## config.mk

```make
export PLATFORM = ihp-sg13g2
export DESIGN_NAME = instr_fetch_sequencer
export DESIGN_NICKNAME = d
export VERILOG_FILES = /design/src/rtl/instr_fetch_sequencer_pkg.sv /design/src/rtl/instr_fetch_sequencer_pc_next_logic.sv /design/src/rtl/instr_fetch_sequencer.sv
export SDC_FILE = /design/constraint.sdc
export NUM_CORES = 1
export LEC_CHECK = 0
export BUFFER_PORTS_ARGS = -buffer_cell sg13g2_buf_2
export CAP_MARGIN = 20
export CORE_MARGIN = 20
export CORE_UTILIZATION = 41
export CTS_BUF_LIST = sg13g2_buf_8
export CTS_CLUSTER_SIZE = 4
export DETAILED_ROUTE_END_ITERATION = 8
export GPL_ROUTABILITY_DRIVEN = 0
export PLACE_DENSITY = 0.79
export SETUP_SLACK_MARGIN = 0.5
export SYNTH_ARGS = -nofsm -noshare
export SYNTH_HDL_FRONTEND = slang
export SYNTH_HIERARCHICAL = 1
export SYNTH_SLANG_ARGS = --single-unit
```

## constraint.sdc

```tcl
create_clock -name clk -period 1.2 [get_ports clk]
set_input_delay 0.12 -clock clk [delete_from_list [all_inputs] [get_ports clk]]
set_output_delay 0.12 -clock clk [all_outputs]
set_load 0.1 [all_outputs]
```

## src/rtl/instr_fetch_sequencer_pkg.sv

```systemverilog
// Shared definitions for the instruction fetch sequencer and the controller.
//   fetch_state_t : run/halt state of the fetch sequencer
//   OP_HALT       : opcode forced onto the controller while not running
//   OP_BR         : unconditional/conditional branch opcode
//   OP_BREVEN     : branch-if-even opcode
package instr_fetch_sequencer_pkg;

    typedef enum logic [1:0] {
        FS_IDLE,
        FS_RUN,
        FS_HALTED
    } fetch_state_t;

    localparam logic [3:0] OP_HALT   = 4'd12;
    localparam logic [3:0] OP_BR     = 4'd10;
    localparam logic [3:0] OP_BREVEN = 4'd11;

endpackage

```

## src/rtl/instr_fetch_sequencer_pc_next_logic.sv

```systemverilog
// Combinational next-PC selection for the fetch sequencer.
// Ports:
//   pc        in   PC_W  current instruction address
//   halt      in   1     current instruction is HALT
//   branch    in   1     current instruction is a branch
//   br_cond   in   1     branch condition true
//   br_target in   PC_W  branch target address
//   next_pc   out  PC_W  address of the next instruction
//   wrap      out  1     sequential increment rolled over from all-ones to zero
module pc_next_logic #(
    parameter int PC_W = 8
) (
    input  logic [PC_W-1:0] pc,
    input  logic            halt,
    input  logic            branch,
    input  logic            br_cond,
    input  logic [PC_W-1:0] br_target,
    output logic [PC_W-1:0] next_pc,
    output logic            wrap
);

    logic [PC_W:0] pc_inc;

    // The extra carry bit of the increment is exactly the wrap indication.
    assign pc_inc = {1'b0, pc} + (PC_W + 1)'(1);

    // HALT beats a taken branch, which beats sequential flow; only the
    // sequential path can report a wrap.
    always_comb begin
        next_pc = pc_inc[PC_W-1:0];
        wrap    = pc_inc[PC_W];
        if (halt) begin
            next_pc = pc;
            wrap    = 1'b0;
        end else if (branch && br_cond) begin
            next_pc = br_target;
            wrap    = 1'b0;
        end
    end

endmodule

```

## src/rtl/instr_fetch_sequencer.sv

```systemverilog
// Issue side of the opcode/control interface: owns PC, run/halt state and
// a saturating retired-instruction counter for a single-cycle CPU.
// Ports:
//   clk        in   1          clock, rising edge
//   reset      in   1          asynchronous active-high reset
//   start      in   1          begin execution at start_addr (IDLE/HALTED only)
//   start_addr in   PC_W       first instruction address
//   instr_in   in   INSTR_W    ROM data at address pc
//   branch     in   1          controller: current instruction is a branch
//   br_cond    in   1          datapath: branch condition true
//   br_target  in   PC_W       datapath: branch target
//   halt       in   1          controller: current instruction is HALT
//   pc         out  PC_W       current instruction address
//   opcode     out  4          opcode to controller (OP_HALT when not running)
//   operand    out  INSTR_W-4  operand to datapath (zero when not running)
//   running    out  1          state is RUN
//   done       out  1          state is HALTED
//   wrap_err   out  1          sticky: PC rolled over past all-ones
//   instr_cnt  out  CNT_W      instructions retired since last start
module instr_fetch_sequencer
    import instr_fetch_sequencer_pkg::*;
#(
    parameter int PC_W    = 8,
    parameter int INSTR_W = 9,
    parameter int CNT_W   = 16
) (
    input  logic               clk,
    input  logic               reset,
    input  logic               start,
    input  logic [PC_W-1:0]    start_addr,
    input  logic [INSTR_W-1:0] instr_in,
    input  logic               branch,
    input  logic               br_cond,
    input  logic [PC_W-1:0]    br_target,
    input  logic               halt,
    output logic [PC_W-1:0]    pc,
    output logic [3:0]         opcode,
    output logic [INSTR_W-5:0] operand,
    output logic               running,
    output logic               done,
    output logic               wrap_err,
    output logic [CNT_W-1:0]   instr_cnt
);

    fetch_state_t     state;
    fetch_state_t     state_next;
    logic [PC_W-1:0]  pc_next;
    logic [PC_W-1:0]  pc_seq;
    logic             pc_wrap;
    logic [CNT_W-1:0] cnt_next;
    logic             wrap_err_next;

    pc_next_logic #(
        .PC_W (PC_W)
    ) u_pc_next_logic (
        .pc        (pc),
        .halt      (halt),
        .branch    (branch),
        .br_cond   (br_cond),
        .br_target (br_target),
        .next_pc   (pc_seq),
        .wrap      (pc_wrap)
    );

    always_ff @(posedge clk or posedge reset) begin
        if (reset) begin
            state     <= FS_IDLE;
            pc        <= '0;
            instr_cnt <= '0;
            wrap_err  <= 1'b0;
        end else begin
            state     <= state_next;
            pc        <= pc_next;
            instr_cnt <= cnt_next;
            wrap_err  <= wrap_err_next;
        end
    end

    // Outside RUN the controller sees a forced HALT with a zero operand so it
    // never issues writes; controller decisions are only honoured in RUN.
    always_comb begin
        state_next    = state;
        pc_next       = pc;
        cnt_next      = instr_cnt;
        wrap_err_next = wrap_err;
        opcode        = OP_HALT;
        operand       = '0;
        running       = 1'b0;
        done          = 1'b0;

        case (state)
            FS_IDLE, FS_HALTED: begin
                done = (state == FS_HALTED);
                if (start) begin
                    state_next    = FS_RUN;
                    pc_next       = start_addr;
                    cnt_next      = '0;
                    wrap_err_next = 1'b0;
                end
            end
            FS_RUN: begin
                running = 1'b1;
                opcode  = instr_in[INSTR_W-1 -: 4];
                operand = instr_in[INSTR_W-5:0];
                pc_next = pc_seq;
                if (instr_cnt != {CNT_W{1'b1}}) begin
                    cnt_next = instr_cnt + CNT_W'(1);
                end
                if (pc_wrap) begin
                    wrap_err_next = 1'b1;
                end
                if (halt) begin
                    state_next = FS_HALTED;
                end
            end
            default: begin
                state_next = FS_IDLE;
            end
        endcase
    end

endmodule

```

==> results list, run 1 <==
- The commonest cells after synthesis are sg13g2_dfrbpq_1, sg13g2_inv_1, sg13g2_mux2_1.
- After floorplanning, the core was divided into 22 placement rows.
- Most common cell in the synthesized netlist: sg13g2_dfrbpq_1
- Global router's overall resource usage: 7.49%
- Synthesis produced a netlist with a net count of ~240.
- For the pin with the worst max-slew slack, the measured transition is around 0.28 ns.
- Number of library cell types mapped by synthesis: 31
* End of the worst register-to-register path: instr_cnt[13]
* Detailed Route WL: 11200 um
- Worst VDD drop: 16.3 mV
- On the critical path, the stage with the largest delay is an instance of sg13g2_dfrbpq_2.
- Entering global routing, the biggest net connects 9 pins.
* Register area share after synthesis: 40.8%
- The average instance in the mapped netlist occupies 15.3 sq um.
* Vertical extent of the die: 129 um
- The via count of the first global-routing pass was between 1.5k and 2k.
- Number of well taps: 0
* Synthesis-to-finish area growth: 76.0%
- Deepest clock path buffer count: 2
- Routed wire length on Metal3: between 4000 and 5000 um
- For hold timing, the worst endpoint is instr_cnt[15].
- Ant. Diodes: 0
- Number of synthesis warnings: 4
* Worst relative slew slack: 89.0%
- TritonCTS built the clock tree.
- I/O pin cnt: 67
- Data on the critical path arrives at its endpoint at 1.20 ns.
- CTS sink count: 27
* Remaining antenna violation count after routing: 0
- The tightest min-delay check is of the primary input to flop type.
- Clock skew on the completed layout was measured at 0.00560 ns.
- Fmax: 834 MHz
* Crit path cell chain: nand4_1, buf_2, buf_2, nor4_2, mux2_1, o21ai_1
* Area enclosed by the die boundary: 16600 sq um
- Width of the die: 129 um
- Summed over all nets, wire length on Metal4 after detailed routing comes to between 1000 and 1500 um.
- Average detailed-routed wire length per instance: 32.6 um
* Cell area power density: 1040 nW/um^2
* Share of the cycle needed by the critical path after routing: 99.9%
- The number of max-fanout violations in the final report is 0.
- Root buffer cell: sg13g2_buf_8
- Min Hold Slack: between 0.15 and 0.2 ns
* Setup repair after global routing missed its margin: true
- Time the worst path needs with I/O delays and setup: ~1.2 ns
- Sum Neg Setup Slack: 0 ns
- After floorplanning, the core was sized to cover between 7000 and 8000 sq um.
* Cell accounting for the most synthesized area: sg13g2_dfrbpq_1
- The worst hold path was traced through 2 stages.
* Status: finished clean
- The detailed router used layers up to and including Metal5.
- Main area contributors after synthesis: sg13g2_dfrbpq_1, sg13g2_mux2_1, sg13g2_inv_1
- Cell area after technology mapping: 3250 sq um
- The H-tree generated during clock tree synthesis spans 2 levels.
- Placed wire-length estimate after detailed placement: roughly 6000 um
- Leading register cell type out of synthesis: sg13g2_dfrbpq_1
- Post-Synthesis Cells: 212
- DRC marker count from the first detailed-route iteration: between 150 and 200
- Global route overflow: 0
- Startpoint class of the critical path: flop
* Total DRC errors in the routed layout: 0
- The critical path is of the flop to flop type.
* Wire length of the first global-routing pass: between 10000 and 15000 um
- Leakage power: 0.181 uW
- The synthesized design devotes to its leading area cell type about two fifths of total area.
* CTS Buf Count: 5
- Critical Path RT: 1.20 ns
- Layout net count: ~370
- The final route contains 2255 vias.
- After layout, the worst setup slack is 0.00167 ns.
* Number of vias per cell after detailed routing: between 6 and 7
* Dominant cell type by count on the critical path: sg13g2_buf_2
- For this block, wires on Metal2 add up to 5610 um.
- # setup viols final: 0
* Reg2Reg Launch Point: instr_cnt[3]
* Final Hold Violating Endpoints: 0
- 1st-pass router iterations: 4
* Worst Hold Launch: start
- The initial utilization of the core area, before any placement, comes to between 40% and 50%.
* Ratio of cells with drive above 1 in the final layout: 49.6%
- Slowest Stage Delay on Critical Path: 0.20 ns
* Pre-CTS worst setup slack: between 0.08 and 0.09 ns
- Count of buffers inserted at the top-level ports: 66
- Setup slack, reg-to-reg: between 0.0015 and 0.002 ns
* Synthesis-stage register bit count: 27
* Insertion delay of the later-clocked pin in the worst-skew pair: about 0.15 ns
* Worst-path clk slew: 0.03 ns
* Cells on worst reg2reg path: 6
- The worst setup path is captured at a flop.
- Along the worst path, the maximum fanout reaches 5.
- Number of pins exceeding their max-slew limit in the final report: 0
* Maxcap violations: 0
- The initial antenna violation count is 0.
==> state kept, by name, summed over array words and instances, names as in the netlist <==
name,cells
instr_cnt,16
pc,8
wrap_err,1
state,2
==> timing repair <==
item	in CTS	in global routing
setup buffers	27	13
hold buffers	0	0
endpoints found under the setup margin	53	60
resized for setup	66	59
pin swaps	17	13
==> placed cells by master (no fill, tap or decap), types with 9 or more instances in the layout <==
| cell type | netlist | final |
|---|---|---|
| sg13g2_a22oi_1 | 10 | 10 |
| sg13g2_buf_1 | 4 | 33 |
| sg13g2_buf_16 | 0 | 19 |
| sg13g2_buf_2 | 3 | 50 |
| sg13g2_buf_4 | 3 | 9 |
| sg13g2_buf_8 | 1 | 28 |
| sg13g2_dfrbpq_2 | 0 | 24 |
| sg13g2_inv_1 | 20 | 20 |
| sg13g2_mux2_1 | 19 | 19 |
| sg13g2_nand2_1 | 14 | 13 |
| sg13g2_nor2_1 | 13 | 12 |
| sg13g2_nor4_2 | 1 | 9 |
| sg13g2_o21ai_1 | 9 | 9 |
==> per-layer routing <==
metal	vias up	global-route usage, %
Metal5	-	0
Metal4	6	0.430
Metal3	181	10.2
Metal2	1031	20.7
Metal1	1037	-
==> critical path, delay by kind of cell (launching register included) <==
family / cells / cell delay [ns]
AND/OR/NAND/NOR: 2 / 0.34
buffers and inverters: 2 / 0.26
flip-flops: 1 / 0.20
multiplexers: 1 / 0.20
AO/OA/AOI/OAI: 1 / 0.06
==> kinds of logic after synthesis <==
group | share of synthesized area, %
AO/OA/AOI/OAI | 12.9
XOR/XNOR | 0.447
buffers and inverters | 7.16
flip-flops | 40.8
multiplexers | 10.6
AND/OR/NAND/NOR | 28.1
==> stage by stage <==
step | util (%) | total power, uW | cells | instance area [sq um]
4_1_cts | 69.9 | 5240 | 330 | 5160
2_1_floorplan | - | 3590 | 212 | 3450
5_1_grt | 77.3 | 6100 | 343 | 5710
3_5_place_dp | 59.4 | 4170 | 295 | 4380
3_3_place_gp | 59.4 | 4140 | 295 | 4380
6_report | 77.3 | 5920 | 343 | 5710
==> where the power goes <==
part / internal (uW) / switching, uW
logic: 1630 / 1910
clock network: 316 / 226
registers: 1620 / 219
==> layout make-up <==
| class | instances | area [sq um] |
|---|---|---|
| Clock buffer | 5 | 118 |
| Inverter | 20 | 125 |
| Fill cell | 261 | 1670 |
| Sequential cell | 27 | 1370 |
| Clock inverter | 3 | 16.3 |
| Multi-Input combinational cell | 154 | 1860 |
| Timing Repair Buffer | 134 | 2230 |
==> worst max path at each step <==
stage | startpoint | end | slack (ns)
final | instr_cnt[3] | instr_cnt[13] | 0.002
after global placement | instr_cnt[6] | instr_cnt[13] | 0.08
after global routing | instr_cnt[3] | instr_cnt[13] | -0.07
after CTS | instr_cnt[2] | instr_cnt[6] | 0.14
after detailed placement | instr_cnt[6] | instr_cnt[11] | 0.09
after floorplan | instr_cnt[0] | instr_cnt[13] | -0.05
No activity file was read; power rests on OpenSTA's default activity.
==> inputs of run 2 (changes only) <==
==> constraint.sdc (replaced) <==
create_clock -name clk -period 1 [get_ports clk]
set_input_delay 0.1 -clock clk [delete_from_list [all_inputs] [get_ports clk]]
set_output_delay 0.1 -clock clk [all_outputs]
set_load 0.1 [all_outputs]
==> run 2 against run 1 <==
The flow now finishes with violations (negative setup slack). Core utilization is 15 points higher. Sequential share of layout area is 3.8 points lower. Flip-flop and latch count stayed put. Die area stayed put. Setup slack worse by 0.21 ns. First-iteration DRC count is 85% higher. Sequential power is 22% higher. Register-to-register slack worse by 0.21 ns. Combinational power is 59% higher.
==> results list, run 2 (same netlist as run 1, synthesis figures left out) <==
- Status: finished, violations left
- The checks that failed: negative setup slack.
* Antenna violations before repair: 0 (unchanged)
- The routed length on Metal4 is 1760 um (+32%).
* Slowest Stage Delay on Critical Path: 0.21 ns (about the same)
- The sequential cell fraction of total power is 26.2% (-4.9 points).
- The worst slew margin relative to its limit is 91.7% (+2.7 points).
- Number of vias per cell after detailed routing: 6.84 (+4.0%)
* DRC marker count from the first detailed-route iteration: 301 (+85%)
- Metal3 GRT Util: 13.5% (+3.3 points)
- The share of total power in combinational logic is 65.8% (+6.0 points).
- The clock insertion delay at the later pin of the skew report came to 0.15 ns (about the same).
- Final standard cell utilization of the core: 92.2% (+15 points)
- The clock sink count is 27 (unchanged).
* Dominant cell type by count on the critical path: sg13g2_buf_1
* Setup slack, reg-to-reg: -0.21 ns (-0.21 ns)
- The routed length on Metal2 came to 6460 um (+15%).
* Detailed Route WL: 13700 um (+22%)
* CTS Buf Count: 5 (unchanged)
- Placed wire-length estimate after detailed placement: 6570 um (+8.6%)
* Sw Share: 37.3% (-2.5 points)
* Worst VDD drop: 11.6 mV (-29%)
- Maxcap violations: 0 (unchanged)
- Area of the placeable core: 7380 sq um (unchanged)
- The first-pass GRT wire length was 17300 um (+26%).
- Fmax: 824 MHz (-1.2%)
* Startpoint class of the critical path: flop
- Worst-path clk slew: 0.04 ns (about the same)
* Highest net fanout along the worst path: 6 (+1)
* Most used cells in the layout excluding fill and tap cells: sg13g2_buf_2, sg13g2_buf_8, sg13g2_buf_16
- The number of endpoints failing setup at the final stage is 24 (+24).
- The largest registers in the layout are instr_cnt (16), pc (8), state (2).
* Metal2 routing resource usage after global routing: 26.0% (+5.3 points)
* Number of pins exceeding their max-slew limit in the final report: 0 (unchanged)
* Largest reg by FF count: instr_cnt
* Clock tree from TritonCTS: built
- The worst clock skew on the final layout was 0.00880 ns (+0.00320 ns).
* Largest register FFs: 16 (unchanged)
- The total congestion overflow came to 0 (unchanged).
- Clock tree synthesis selected as its root buffer the cell sg13g2_buf_8.
- Count of H-tree levels built during CTS: 2 (unchanged)
- The die width is 129 um (unchanged).
- The number of endpoints with negative hold slack in the final report came to 0 (unchanged).
- The full die area came to 16600 sq um (unchanged).
- The I/O pin count is 67 (unchanged).
* Number of placed instances with taps included: 317 (+7.5%)
- The smallest hold slack is 0.186 ns (+0.00790 ns).
* Worst setup EP type: flop
- The data arrival time at the worst-slack endpoint was 1.23 ns (+0.03 ns).
- The cell leakage power is 0.160 uW (-12%).
- Synthesis-to-finish area growth: 110%
* Number of well taps: 0 (unchanged)
* Count of vias placed by the detailed router: 2510 (+11%)
* Deepest clock path buffer count: 2 (unchanged)
- Ant. Diodes: 0 (unchanged)
- Leaving out fill and tap cells, the most frequent cell in the layout is sg13g2_buf_2.
- The final total negative setup slack was -2.50 ns (-2.50 ns).
- The count of filler cells inserted in the layout is 124 (-52%).
- The largest net degree at the start of global routing is 9 (unchanged).
- The die span in y is 129 um (unchanged).
- The number of max-fanout violations in the final report was 0 (unchanged).
- Effective utilization at floorplan: 44.0% (unchanged)
- Share of the cycle needed by the critical path after routing: 121% (+21 points)
- Internal: 5350 uW (+50%)
* Total DRC errors in the routed layout: 0 (unchanged)
* Worst slew pin tran: 0.208 ns (-0.0684 ns)
- Reg2Reg Launch Point: instr_cnt[7]
- Layout net count: 398 (+6.7%)
- The first-pass iteration count of the detailed router came to 4 (unchanged).
- The number of cells in the finished layout apart from fillers was 367 (+7.0%).
- Type of the most critical hold path: primary input to async pin
* Metal4 routing resource usage after global routing: 0.630% (+0.20 points)
- Ratio of cells with drive above 1 in the final layout: 54.5% (+4.9 points)
- Category of the most critical setup path: flop to flop
- The average detailed-routed wire length per instance came to 37.3 um (+14%).
* Critical Path RT: 1.01 ns (-0.19 ns)
- Time the worst path needs with I/O delays and setup: 1.21 ns (+0.0150 ns)
- The post-route worst setup slack is -0.213 ns (-0.215 ns).
- Std-Cell Rows: 22 (unchanged)
- The switching power came to 3180 uW (+35%).
- The number of nets still failing antenna checks after routing is 0 (unchanged).
- Setup repair after global routing could not meet its margin everywhere.
- The worst register-to-register path ends at instr_cnt[7].
- On the critical path, the stage with the largest delay is an instance of sg13g2_nand4_1.
* Cells on worst reg2reg path: 6 (unchanged)
* Crit path cell chain: nand4_1, buf_2, buf_1, o21ai_1, buf_1, a22oi_1
- The Metal3 wire length was 5460 um (+29%).
* Most heavily used metal layer in global routing: Metal2
* Vias in the first global route: 2365 (+19%)
- The count of buffers inserted at the top-level ports is 66 (unchanged).
* Part of the total power dissipated in the clock network: 7.9% (-1.3 points)
- The power per unit of standard cell area came to 1250 nW/um^2 (+21%).
- Global router's overall resource usage: 9.61% (+2.1 points)
## run 2: final cells by class
| class | count | area, sq um | share of cell area (%) |
|---|---|---|---|
| clock buffer | 5 | 118 | 1.73 |
| sequential | 27 | 1370 | 20.1 |
| inverter | 20 | 129 | 1.89 |
| clock inverter | 2 | 10.9 | 0.160 |
| timing repair buffer | 159 | 3300 | 48.5 |
| multi-input combinational | 154 | 1880 | 27.6 |
## run 2: worst max path at each step
stage,startpoint,to,cells past startpoint
global placement,instr_cnt[3],instr_cnt[12],6
floorplan,instr_cnt[0],instr_cnt[13],5
CTS,instr_cnt[4],instr_cnt[13],5
finish,instr_cnt[7],instr_cnt[7],6
global route,instr_cnt[7],instr_cnt[7],6
detailed placement,instr_cnt[3],instr_cnt[13],5
## run 2: repair_timing
action / CTS / global route
gates resized for setup: 144 / 55
endpoints found under the setup margin: 63 / 71
setup buffers: 22 / 21
pin swaps: 18 / 23
hold buffers: 0 / 0
## run 2: worst max-delay path, delay by kind of cell (launching register included)
kind	cells	cell delay, ns
buffers and inverters	3	0.40
AO/OA/AOI/OAI	2	0.26
AND/OR/NAND/NOR	1	0.21
flip-flops	1	0.20
## run 2: metal layers
metal	share of wire, %	up-vias
Metal5	0	-
Metal4	13	0
Metal3	40	236
Metal2	47	1185
Metal1	-	1089
## run 2: through the flow
| step | total power [uW] | worst slack (ns) | instance area [sq um] |
|---|---|---|---|
| 2_1_floorplan | 4350 | -0.252 | 3490 |
| 3_3_place_gp | 5050 | -0.0448 | 4570 |
| 3_5_place_dp | 5100 | -0.0896 | 4570 |
| 4_1_cts | 7470 | -0.0415 | 6220 |
| 6_report | 8530 | -0.213 | 6810 |
| 5_1_grt | 8750 | -0.236 | 6810 |
## run 2: power by group through the flow
stage               registers [uW]  logic (uW)  clock network (uW)
floorplan                     3170        1180                   0
detailed placement            2170        2930                   0
finish                        2240        5620                 675
CTS                           2220        4610                 637
global route                  2270        5780                 708
global placement              2160        2890                   0
